**src/rtl/deserializer_pkg.sv**
```systemverilog
// deserializer shared types and defaults.
// Word width, idle timeout and length-field sizing.
package deserializer_pkg;

    typedef enum logic {
        IDLE,
        RECV
    } deser_state_t;

    localparam int DEF_DATA_W  = 16;
    localparam int DEF_TIMEOUT = 4;

    function automatic int len_w(input int data_w);
        return $clog2(data_w + 1);
    endfunction

endpackage

```
**src/rtl/deser_out_reg.sv**
```systemverilog
// Valid/ready holding register for assembled words.
// Drops a new word when the held one is stalled.
module deser_out_reg
    import deserializer_pkg::*;
#(
    parameter int DATA_W = DEF_DATA_W,
    parameter int LW     = len_w(DEF_DATA_W)
) (
    input  logic              clk_i,
    input  logic              arstn_i,
    input  logic              load_i,
    input  logic [DATA_W-1:0] data_i,
    input  logic [LW-1:0]     len_i,
    input  logic              rdy_i,
    output logic              val_o,
    output logic [DATA_W-1:0] data_o,
    output logic [LW-1:0]     len_o,
    output logic              overflow_o
);

    // load on free/draining slot, flag overflow on stall, clear on accept
    always_ff @(posedge clk_i or negedge arstn_i) begin
        if (!arstn_i) begin
            val_o      <= 1'b0;
            data_o     <= '0;
            len_o      <= '0;
            overflow_o <= 1'b0;
        end else if (load_i) begin
            if (!val_o || rdy_i) begin
                val_o  <= 1'b1;
                data_o <= data_i;
                len_o  <= len_i;
            end else begin
                overflow_o <= 1'b1;
            end
        end else if (val_o && rdy_i) begin
            val_o <= 1'b0;
        end
    end

endmodule

```
**src/rtl/deserializer.sv**
```systemverilog
// Serial-to-parallel receiver, MSB first.
// Short words are flushed left-aligned after an idle timeout.
module deserializer
    import deserializer_pkg::*;
#(
    parameter int DATA_W  = DEF_DATA_W,
    parameter int TIMEOUT = DEF_TIMEOUT
) (
    input  logic                        clk_i,
    input  logic                        arstn_i,
    input  logic                        ser_data_i,
    input  logic                        ser_data_val_i,
    output logic [DATA_W-1:0]           deser_data_o,
    output logic [len_w(DATA_W)-1:0]    deser_len_o,
    output logic                        deser_data_val_o,
    input  logic                        deser_data_rdy_i,
    output logic                        busy_o,
    output logic                        overflow_o
);

    localparam int LW = len_w(DATA_W);
    // idle counter only needs to hold 0..TIMEOUT-1
    localparam int IW = (TIMEOUT > 1) ? $clog2(TIMEOUT) : 1;

    deser_state_t      state_q;
    deser_state_t      state_d;
    logic [DATA_W-1:0] shift_q;
    logic [LW-1:0]     cnt_q;
    logic [IW-1:0]     idle_q;
    logic              complete;
    logic              timeout;
    logic              load;
    logic [DATA_W-1:0] load_data;
    logic [LW-1:0]     load_len;

    assign complete = ser_data_val_i && (cnt_q == LW'(DATA_W - 1));
    assign timeout  = (state_q == RECV) && !ser_data_val_i &&
                      (idle_q == IW'(TIMEOUT - 1));
    assign busy_o   = (state_q == RECV);

    // state register
    always_ff @(posedge clk_i or negedge arstn_i) begin
        if (!arstn_i) begin
            state_q <= IDLE;
        end else begin
            state_q <= state_d;
        end
    end

    // next-state: enter on first bit, leave on completion or timeout
    always_comb begin
        state_d = state_q;
        unique case (state_q)
            IDLE: if (ser_data_val_i) state_d = RECV;
            RECV: if (complete || timeout) state_d = IDLE;
        endcase
    end

    // word handed to the output register on completion or flush
    always_comb begin
        load      = 1'b0;
        load_data = '0;
        load_len  = '0;
        if (complete) begin
            load      = 1'b1;
            load_data = {shift_q[DATA_W-2:0], ser_data_i};
            load_len  = LW'(DATA_W);
        end else if (timeout) begin
            load      = 1'b1;
            load_data = shift_q << (LW'(DATA_W) - cnt_q);
            load_len  = cnt_q;
        end
    end

    // shift register, bit counter and idle counter
    always_ff @(posedge clk_i or negedge arstn_i) begin
        if (!arstn_i) begin
            shift_q <= '0;
            cnt_q   <= '0;
            idle_q  <= '0;
        end else if (ser_data_val_i) begin
            shift_q <= {shift_q[DATA_W-2:0], ser_data_i};
            cnt_q   <= complete ? '0 : cnt_q + 1'b1;
            idle_q  <= '0;
        end else if (timeout) begin
            cnt_q  <= '0;
            idle_q <= '0;
        end else if (state_q == RECV) begin
            idle_q <= idle_q + 1'b1;
        end
    end

    deser_out_reg #(
        .DATA_W(DATA_W),
        .LW    (LW)
    ) u_out (
        .clk_i     (clk_i),
        .arstn_i   (arstn_i),
        .load_i    (load),
        .data_i    (load_data),
        .len_i     (load_len),
        .rdy_i     (deser_data_rdy_i),
        .val_o     (deser_data_val_o),
        .data_o    (deser_data_o),
        .len_o     (deser_len_o),
        .overflow_o(overflow_o)
    );

endmodule
```
**config.mk**
```make
export PLATFORM = ihp-sg13g2
export DESIGN_NAME = deserializer
export DESIGN_NICKNAME = d
export VERILOG_FILES = /design/src/rtl/deserializer_pkg.sv /design/src/rtl/deser_out_reg.sv /design/src/rtl/deserializer.sv
export SDC_FILE = /design/constraint.sdc
export NUM_CORES = 1
export LEC_CHECK = 0
export BUFFER_PORTS_ARGS = -buffer_cell sg13g2_buf_1
export CAP_MARGIN = 30
export CELL_PAD_IN_SITES_DETAIL_PLACEMENT = 1
export CELL_PAD_IN_SITES_GLOBAL_PLACEMENT = 1
export CORE_ASPECT_RATIO = 1.25
export CORE_MARGIN = 30
export CORE_UTILIZATION = 49
export CTS_CLUSTER_DIAMETER = 100
export CTS_CLUSTER_SIZE = 4
export DETAILED_ROUTE_END_ITERATION = 6
export PLACE_DENSITY_LB_ADDON = 0.1
export SLEW_MARGIN = 20
export SYNTH_ARGS = -nofsm -noshare
export SYNTH_HDL_FRONTEND = slang
export SYNTH_HIERARCHICAL = 1
export SYNTH_SLANG_ARGS = --single-unit
export TNS_END_PERCENT = 100
```
**constraint.sdc**
```tcl
create_clock -name clk_i -period 2.6 [get_ports clk_i]
set_clock_uncertainty 0.15 [all_clocks]
set_input_delay 0.26 -clock clk_i [delete_from_list [all_inputs] [get_ports clk_i]]
set_output_delay 0.26 -clock clk_i [all_outputs]
set_load 0.05 [all_outputs]
```
==> results.md, run 1 <==
- Skew-Pair Late Insertion Delay: 0.23 ns
- Static Leak: 0.288 uW
- Gpl congestion: 0.501
- GRT Max-Usage Layer: Metal2
- Yosys top cell area share: 45.7%
- Slowest cell on the critical path: dfrbpq_1
- Crit path capture type: flop
- Layout Nets: 300
- Gr ovfl total: 0
- Origin of the critical flop-to-flop path: cnt_q[2]$_DFFE_PN0P_
- Post-DP HPWL: 7.37 mm
- Row cnt: 29
- Startpoint Class: flop
- Worst Hold Depth: 2
- Worst setup margin: 0.822 ns
- Total negative slack: 0 ns
- Largest net degree at the start of global routing: 9
- Root Driver: buf_4
- Clock-pin slew of the registers on the worst-case setup and hold paths: 0.05 ns
- Initial Util: 51.0%
- H-Tree Depth: 3
- Hold_buf cts: 0
- RSZ-0062 raised after global routing: false
- Core Footprint: 9890 um^2
- Crit-path cells: buf_1 > nor3_2 > nand3b_1 > a21oi_2 > buf_1 > nand2_1 > o21ai_1 > mux2_1
- Mapped Avg Cell Area: 20.4 um^2
- Crit path buffers/inverters: 2
- Synth top area cells: dfrbpq_1, mux2_1, mux4_1, o21ai_1, nand2_1
- R2r worst-path depth: 8
- Final min period: 1.78 ns
- Tap cells: 0
- Area delta synth->final: 5.07%
- Vias: 1968
- MaxCap Viol Count: 0
- GRT Total Usage: 5.03%
- Starting DRT DRC Count: 102
- Top_reg_cell synth: dfrbpq_1
- Max Freq: 563 MHz
- Power Density: 455 nW/um^2
- Metal2 Use GR: 12.4%
- Drt drc: 0
- Pre-CTS setup slack: 0.838 ns
- Largest delay share family, worst path: simple AND/OR/NAND/NOR gates
- Total of warnings raised by yosys: 4
- Synth unique cells: 31
- Worst path arrival time: 1.74 ns
- Metal3 usage: 7.91%
- Longest Clk Path Bufs: 2
- Critical setup path kind: reg -> reg
- Initial antenna violation count: 0
- Setup violations, final: 0
- Post-Syn Nets: 252
- Die Wd: 151 um
- WL/cell: 31.4 um
- Top Ports: 29
- Vias in the first global route: 2132
- Die area: 26100 um^2
- CTS tree: done
- R2R Setup Slk: 0.82 ns
- Crit-path max FO: 8
- Final Hold Viols: 0
- CP peak stage delay: 0.23 ns
- Post-synthesis sequential area ratio: 45.7%
- CP most frequent cell: buf_1
- Hold WS: 0.0736 ns
- Port Buffer Count: 28
- Rel. slew slack: 82.7%
- CP endpoint: u_out/data_o[1]$_DFFE_PN0P_
- Die Ht: 173 um
- Routed WL: 9.24 mm
- Number of detailed-route iterations in the first pass: 4
- Top cell type by total area after synthesis: dfrbpq_1
- Max-fanout violation count: 0
- #FFs+latches synth: 47
- Metal4 usage: 0.222%
- Final ANT Viol Nets: 0
- Post-CTS resize count: 0
- Max VDD drop: 0.00308 V
- WP depth: 8
- Worst reg2reg endpoint: u_out/data_o[1]$_DFFE_PN0P_
- Slew @ Worst Pin: 0.433 ns
- Worst EP required: 2.56 ns
- Synth Instances: 247
- Post-CTS Setup Repair Bufs: 0
- Inserted Clock Buffers: 9
- First-pass GRT wire length: 14.6 mm
- Worst Setup SP: cnt_q[2]$_DFFE_PN0P_
- Post-synth top cells: mux2_1, dfrbpq_1, nand2_1
- Drt via density: 6.69
- Clock sink total: 47
- Most frequent cell after synthesis: mux2_1
- Hold Path Class: in -> reg
- Final cycle utilization of the critical path: 68.4%
- Share of layout cells above drive strength 1: 6.46%
- Outcome: finished clean
- Mapped Area: 5040 um^2
- Max-slew violations: 0
- Number of diodes: 0
power breakdown:
| group | internal (uW) | switching (uW) | total, uW |
|---|---|---|---|
| clock network | 128 | 148 | 277 |
| logic | 439 | 364 | 802 |
| registers | 1180 | 151 | 1330 |
| total | 1740 | 664 | 2410 |
kinds of logic after synthesis:
family                 after synthesis  share of synthesized area [%]
XOR/XNOR                             6                           1.73
buffers and inverters               30                           6.87
AND/OR/NAND/NOR                     66                           11.7
AO/OA/AOI/OAI                       38                           8.09
multiplexers                        60                           26.0
flip-flops                          47                           45.7
state kept, by name, summed over array words and instances (netlist names):
name / count
busy_o: 1
idle_q: 2
shift_q: 16
u_out/val_o: 1
u_out/len_o: 5
cnt_q: 5
u_out/overflow_o: 1
u_out/data_o: 16
per-stage QoR:
| step | std cells | utilization [%] | instance area (um^2) | power [uW] |
|---|---|---|---|---|
| global placement | 284 | 52.2 | 5160 | 2140 |
| detailed placement | 284 | 52.2 | 5160 | 2150 |
| CTS | 294 | 53.6 | 5300 | 2420 |
| global route | 294 | 53.6 | 5300 | 2520 |
| floorplan | 247 | - | 5040 | 2030 |
| finish | 294 | 53.6 | 5300 | 2410 |
per-layer routing:
layer   vias up  wire (um)
Metal1     1028          -
Metal5        -          0
Metal2      916       4910
Metal3       24       4060
Metal4        0        267
worst register-to-register path: cells and delay by family (launching register included):
family,cells,stage delay (ns)
AOI/OAI and AO/OA,2,0.30
and+or+nand+nor,3,0.47
muxes,1,0.12
DFF,1,0.23
buffers and inverters,2,0.39
worst min path at each step:
| stage | from | endpoint | slack, ns |
|---|---|---|---|
| after floorplan | shift_q[15]$_DFFE_PN0P_ | shift_q[15]$_DFFE_PN0P_ | 0.15 |
| after global placement | u_out/overflow_o$_DFFE_PN0P_ | u_out/overflow_o$_DFFE_PN0P_ | 0.12 |
| after detailed placement | u_out/overflow_o$_DFFE_PN0P_ | u_out/overflow_o$_DFFE_PN0P_ | 0.13 |
| after CTS | ser_data_i | shift_q[0]$_DFFE_PN0P_ | 0.06 |
| after global routing | ser_data_i | shift_q[0]$_DFFE_PN0P_ | 0.05 |
| final | ser_data_i | shift_q[0]$_DFFE_PN0P_ | 0.07 |
cell usage in the layout (no fill, tap or decap), drive strengths merged, types with 4 or more instances in the layout:
cell type	instances
dfrbpq	47
xnor2	4
a22oi	12
nand2b	4
nor2b	5
mux4	11
buf	62
nand2	22
inv	15
a21o	4
nor2	8
o21ai	17
nand3b	4
mux2	49
and2	9
nand3	6
or2	5
a221oi	4
layout make-up:
class                           instances  area, um^2
Multi-Input combinational cell        170        2390
Fill cell                             636        4590
Timing Repair Buffer                   53         390
Clock inverter                          1        5.44
Clock buffer                            9         131
Inverter                               14        76.2
Sequential cell                        47        2300
Note: power is estimated with default switching activity, not from simulation.
==> inputs of run 2 (changes only) <==
Clock period 2.6 ns to 1.7 ns, I/O delays scaled along.
==> run 2 against run 1 <==
Effect of this change:
- power is 53% higher
- via count is 3.1% higher
- clock power is 51% higher
- cell area is 1.1% higher
- largest power group unchanged
- highest routed layer is now Metal5
==> results.md, run 2 (same netlist as run 1, synthesis figures left out) <==
- Outcome: finished clean
- MaxCap Viol Count: 0 (unchanged)
- Rel. slew slack: 88.0% (+5.3 points)
- Area delta synth->final: 6.23%
- Metal3 Wirelength: 4.03 mm (-0.91%)
- Slowest cell on the critical path: dfrbpq_1
- Final ANT Viol Nets: 0 (unchanged)
- CP peak stage delay: 0.27 ns (+0.04 ns)
- Initial Util: 51.0% (unchanged)
- Setup violations, final: 0 (unchanged)
- Largest net degree at the start of global routing: 9 (unchanged)
- WL/cell: 31.1 um (-1.2%)
- Crit path capture type: flop
- Drt drc: 0 (unchanged)
- Starting DRT DRC Count: 117 (+15%)
- Inserted Clock Buffers: 9 (unchanged)
- Hold WS: 0.0196 ns (-0.0539 ns)
- Worst setup margin: 0.109 ns (-0.713 ns)
- Wl on Metal2: 4.88 mm (-0.73%)
- Max-fanout violation count: 0 (unchanged)
- Number of diodes: 0 (unchanged)
- Slew @ Worst Pin: 0.300 ns (-0.132 ns)
- CP most frequent cell: mux2_1
- Most frequent cells in the layout: buf_1, mux2_1, dfrbpq_1
- Gpl congestion: 0.533 (+6.3%)
- H-Tree Depth: 3 (unchanged)
- Final core occ: 54.1% (+0.59 points)
- GRT Total Usage: 5.03% (about the same)
- Skew-Pair Late Insertion Delay: 0.23 ns (about the same)
- Top Ports: 29 (unchanged)
- Max-slew violations: 0 (unchanged)
- Gr ovfl total: 0 (unchanged)
- Clock sink total: 47 (unchanged)
- Final cycle utilization of the critical path: 93.6% (+25 points)
- Hold Path Class: in -> reg
- First-pass GRT wire length: 14.5 mm (-0.84%)
- Static Leak: 0.285 uW (-1.1%)
- Post-CTS resize count: 0 (unchanged)
- Most common cell after layout, fill and taps aside: buf_1
- Total negative slack: 0 ns (unchanged)
- Core Footprint: 9890 um^2 (unchanged)
- Max Freq: 629 MHz (+12%)
- Longest Clk Path Bufs: 2 (unchanged)
- Die Ht: 173 um (unchanged)
- Die Wd: 151 um (unchanged)
- Drt via density: 6.81 (+1.7%)
- Clock-pin slew of the registers on the worst-case setup and hold paths: 0.04 ns (about the same)
- Root Driver: buf_4
- Number of detailed-route iterations in the first pass: 4 (unchanged)
- Pre-CTS setup slack: 0.120 ns (-0.719 ns)
- Tap cells: 0 (unchanged)
- CTS tree: done
- Crit-path max FO: 8 (unchanged)
- Routed WL: 9.25 mm (+0.13%)
- Startpoint Class: flop
- RSZ-0062 raised after global routing: false
- Power Density: 689 nW/um^2 (+52%)
- Metal4 wire len: 329 um (+23%)
- Layout Nets: 304 (+1.3%)
- Worst path arrival time: 1.56 ns (-0.18 ns)
- Post-CTS Setup Repair Bufs: 0 (unchanged)
- Largest regs: shift_q x16, u_out/data_o x16
- Share of layout cells above drive strength 1: 7.38% (+0.92 points)
- Crit-path cells: buf_1 > buf_1 > nor2b_1 > mux2_1 > mux2_1 > a22oi_1 > nand2_1 > mux2_1
- Final Hold Viols: 0 (unchanged)
- Post-DP HPWL: 7.35 mm (-0.25%)
- Port Buffer Count: 28 (unchanged)
- Pwr Total: 3690 uW (+53%)
- Max VDD drop: 0.00731 V (+140%)
- R2R Setup Slk: 0.11 ns (-0.71 ns)
- Final min period: 1.59 ns (-0.187 ns)
- Initial antenna violation count: 0 (unchanged)
- Critical setup path kind: reg -> reg
- Die area: 26100 um^2 (unchanged)
- Row cnt: 29 (unchanged)
- Vias: 2029 (+3.1%)
- Worst EP required: 1.67 ns (-0.89 ns)
- Vias in the first global route: 2116 (-0.75%)
## run 2: cell types whose count changed in the layout (fill, tap and decap cells not counted), sizes merged
cell | previous run | this run
buf | 62 | 65
dlygate4sd3 | 0 | 1
## run 2: repair_timing
item / CTS / global route
endpoints found under the hold margin: 1 / 0
hold buffers: 1 / 0
setup endpoints to repair: 0 / 0
## run 2: power breakdown
part	internal [uW]	switching [uW]	total [uW]
Sequential	1800	235	2040
Combinational	677	559	1240
Clock	196	221	417
## run 2: worst max-delay path, delay by kind of cell (launching register included)
kind	cells	cell delay, ns
and+or+nand+nor	2	0.13
buffers and inverters	2	0.41
DFF	1	0.27
AOI/OAI and AO/OA	1	0.09
muxes	3	0.43
## run 2: layer usage
metal	global-route usage (%)	part of all wire [%]
Metal5	0	0.24
Metal2	13.0	53
Metal4	0	3.6
Metal3	7.62	43
## run 2: path summary, 6_finish.rpt
check                                             startpoint                            to  cells past startpoint
worst max register to register          cnt_q[0]$_DFFE_PN0P_  u_out/data_o[14]$_DFFE_PN0P_                      8
worst min-delay path                        deser_data_rdy_i       u_out/val_o$_DFFE_PN0P_                      3
worst min register to register  u_out/overflow_o$_DFFE_PN0P_  u_out/overflow_o$_DFFE_PN0P_                      2
min in group asynchronous                            arstn_i         idle_q[0]$_DFFE_PN0P_                      1
worst max-delay path                    cnt_q[0]$_DFFE_PN0P_  u_out/data_o[14]$_DFFE_PN0P_                      8
max in group asynchronous                            arstn_i  u_out/data_o[13]$_DFFE_PN0P_                      3
## run 2: cell type report
type | count | area, um^2
inverters | 14 | 76.2
fillers | 638 | 4540
clock inverters | 1 | 5.44
clock buffers | 9 | 131
multi-input cells | 170 | 2390
flip-flops and latches | 47 | 2300
repair buffers | 57 | 448
## run 2: stage by stage
step / instance area [um^2] / std cells
detailed placement: 5200 / 287
finish: 5360 / 298
global route: 5360 / 298
floorplan: 5040 / 247
CTS: 5360 / 298
global placement: 5200 / 287
==> inputs of run 3 (changes only) <==
--- a/config.mk
+++ b/config.mk
@@ -16,4 +16,5 @@
 export CTS_CLUSTER_SIZE = 4
 export DETAILED_ROUTE_END_ITERATION = 6
+export GPL_ROUTABILITY_DRIVEN = 0
 export PLACE_DENSITY_LB_ADDON = 0.1
 export SLEW_MARGIN = 20
==> constraint.sdc (replaced) <==
create_clock -name clk_i -period 1.7 [get_ports clk_i]
set_clock_uncertainty 0.15 [all_clocks]
set_input_delay 0.085 -clock clk_i [delete_from_list [all_inputs] [get_ports clk_i]]
set_output_delay 0.085 -clock clk_i [all_outputs]
set_load 0.05 [all_outputs]
==> run 3 against run 2 <==
Effect of this change:
- combinational power is essentially flat
- die area is the same
- first-iteration DRC count shrank 32%
- count of clock-buffer cells in the layout is the same
- worst setup slack gained 0.020 ns
- wire length shrank 5.3%
- cell count grew 1.0%
- power shrank 0.30%
- sequential share of layout area shrank 0.30 points
- global-route usage shrank 0.22 points
- fmax grew 1.2%
- largest power group unchanged
==> results.md, run 3 (same netlist as run 1, synthesis figures left out) <==
- Outcome: finished clean
- Worst EP required: 1.66 ns (about the same)
- Startpoint Class: flop
- Critical setup path kind: reg -> reg
- Clock-pin slew of the registers on the worst-case setup and hold paths: 0.05 ns (about the same)
- Metal3 Wirelength: 3.94 mm (-2.2%)
- Number of diodes: 0 (unchanged)
- Share of layout cells above drive strength 1: 7.64% (+0.26 points)
- Row cnt: 29 (unchanged)
- R2r worst-path depth: 7 (-1)
- Static Leak: 0.285 uW (+0.27%)
- Final ANT Viol Nets: 0 (unchanged)
- Placed insts: 288 (+0.35%)
- Drt via density: 6.55 (-3.8%)
- Power Density: 682 nW/um^2 (-1.0%)
- Drt drc: 0 (unchanged)
- H-Tree Depth: 3 (unchanged)
- Setup violations, final: 0 (unchanged)
- Core Footprint: 9890 um^2 (unchanged)
- Port Buffer Count: 28 (unchanged)
- Metal4 wire len: 140 um (-57%)
- Max VDD drop: 0.00560 V (-23%)
- Starting DRT DRC Count: 80 (-32%)
- Most common cell after layout, fill and taps aside: buf_1
- Die Ht: 173 um (unchanged)
- Slew @ Worst Pin: 0.295 ns (-0.00468 ns)
- RSZ-0062 raised after global routing: false
- MaxCap Viol Count: 0 (unchanged)
- Max-slew violations: 0 (unchanged)
- Top Ports: 29 (unchanged)
- Largest regs: shift_q x16, u_out/data_o x16
- Post-CTS resize count: 0 (unchanged)
- Gr ovfl total: 0 (unchanged)
- Final cycle utilization of the critical path: 92.4% (-1.2 points)
- Total negative slack: 0 ns (unchanged)
- CTS tree: done
- Root Driver: buf_4
- R2R Setup Slk: 0.13 ns (+0.02 ns)
- Wl on Metal2: 4.68 mm (-4.0%)
- WL/cell: 29.1 um (-6.3%)
- Final Hold Viols: 0 (unchanged)
- Post-CTS Setup Repair Bufs: 0 (unchanged)
- Initial antenna violation count: 0 (unchanged)
- Die area: 26100 um^2 (unchanged)
- Post-DP HPWL: 7.12 mm (-3.2%)
- Initial Util: 51.0% (unchanged)
- Final min period: 1.57 ns (-0.0196 ns)
- Area delta synth->final: 6.98%
- First-pass GRT wire length: 14.0 mm (-3.2%)
- Rel. slew slack: 88.2% (+0.19 points)
- Routed WL: 8.76 mm (-5.3%)
- Number of detailed-route iterations in the first pass: 4 (unchanged)
- Clock sink total: 47 (unchanged)
- Vias: 1972 (-2.8%)
- Worst reg2reg endpoint: u_out/data_o[9]$_DFFE_PN0P_
- Max Freq: 636 MHz (+1.2%)
- Vias in the first global route: 2130 (+0.66%)
- Max-fanout violation count: 0 (unchanged)
- GRT Total Usage: 4.80% (-0.22 points)
- Layout Nets: 307 (+0.99%)
- Skew-Pair Late Insertion Delay: 0.23 ns (about the same)
- Most frequent cells in the layout: buf_1, mux2_1, dfrbpq_1
- Finished Layout Cells: 301 (+1.0%)
- Die Wd: 151 um (unchanged)
- Crit-path max FO: 8 (unchanged)
- Worst path arrival time: 1.53 ns (-0.03 ns)
- Origin of the critical flop-to-flop path: cnt_q[0]$_DFFE_PN0P_
- Hold Path Class: in -> async
- Largest net degree at the start of global routing: 9 (unchanged)
- Longest Clk Path Bufs: 2 (unchanged)
- Inserted Clock Buffers: 9 (unchanged)
- Crit path capture type: flop
- Tap cells: 0 (unchanged)
==> run 3: cell types whose count changed in the layout (fill, tap and decap cells not counted) <==
cell / previous run / this run
dlygate4sd3_1: 1 / 3
buf_8: 1 / 0
buf_4: 9 / 11
==> run 3: what timing repair did <==
| action | 4_1_cts | 5_1_grt |
|---|---|---|
| endpoints found under the setup margin | 0 | 0 |
| hold endpoints to repair | 5 | 0 |
| hold buffers | 3 | 0 |
==> run 3: routing by layer <==
metal / track usage (%) / share of wire, %
Metal3: 7.80 / 45
Metal5: 0 / 0
Metal2: 11.8 / 53
Metal4: 0 / 1.6
==> run 3: area by class of cell <==
| cell class | instances | area, um^2 |
|---|---|---|
| fillers | 631 | 4500 |
| multi-input cells | 170 | 2390 |
| flip-flops and latches | 47 | 2300 |
| repair buffers | 60 | 486 |
| clock buffers | 9 | 131 |
| inverters | 14 | 76.2 |
| clock inverters | 1 | 5.44 |
==> run 3: worst max path at each step <==
stage / start / endpoint / slack, ns
3_3_place_gp: cnt_q[0]$_DFFE_PN0P_ / u_out/data_o[9]$_DFFE_PN0P_ / 0.17
5_1_grt: ser_data_val_i / u_out/len_o[0]$_DFFE_PN0P_ / 0.04
4_1_cts: cnt_q[0]$_DFFE_PN0P_ / u_out/data_o[9]$_DFFE_PN0P_ / 0.13
2_1_floorplan: cnt_q[1]$_DFFE_PN0P_ / u_out/data_o[8]$_DFFE_PN0P_ / 0.26
3_5_place_dp: cnt_q[0]$_DFFE_PN0P_ / u_out/data_o[9]$_DFFE_PN0P_ / 0.16
6_report: cnt_q[0]$_DFFE_PN0P_ / u_out/data_o[9]$_DFFE_PN0P_ / 0.13
==> run 3: where the power goes <==
part	internal [uW]	total (uW)	switching (uW)
Sequential	1800	2030	229
Combinational	682	1230	553
Clock	196	414	217
==> run 3: metrics by stage <==
| step | cell area [um^2] | setup WS [ns] | power [uW] | utilization (%) | hold slack, ns |
|---|---|---|---|---|---|
| after floorplan | 5040 | 0.257 | 3100 | - | 0.0320 |
| after global placement | 5210 | 0.174 | 3280 | 52.7 | 0.121 |
| after detailed placement | 5210 | 0.157 | 3280 | 52.7 | 0.128 |
| after CTS | 5390 | 0.134 | 3700 | 54.5 | 0.0126 |
| after global routing | 5390 | 0.0425 | 3860 | 54.5 | 0.00805 |
| final | 5390 | 0.129 | 3680 | 54.5 | 0.00354 |
==> run 3: critical path, cell delays in order (launching register included) <==
cell and delay [ns]:
dfrbpq_1 0.28, buf_2 0.16, buf_2 0.18, mux4_1 0.30, mux2_1 0.13, a22oi_1 0.08, nand2_1 0.07, mux2_1 0.11
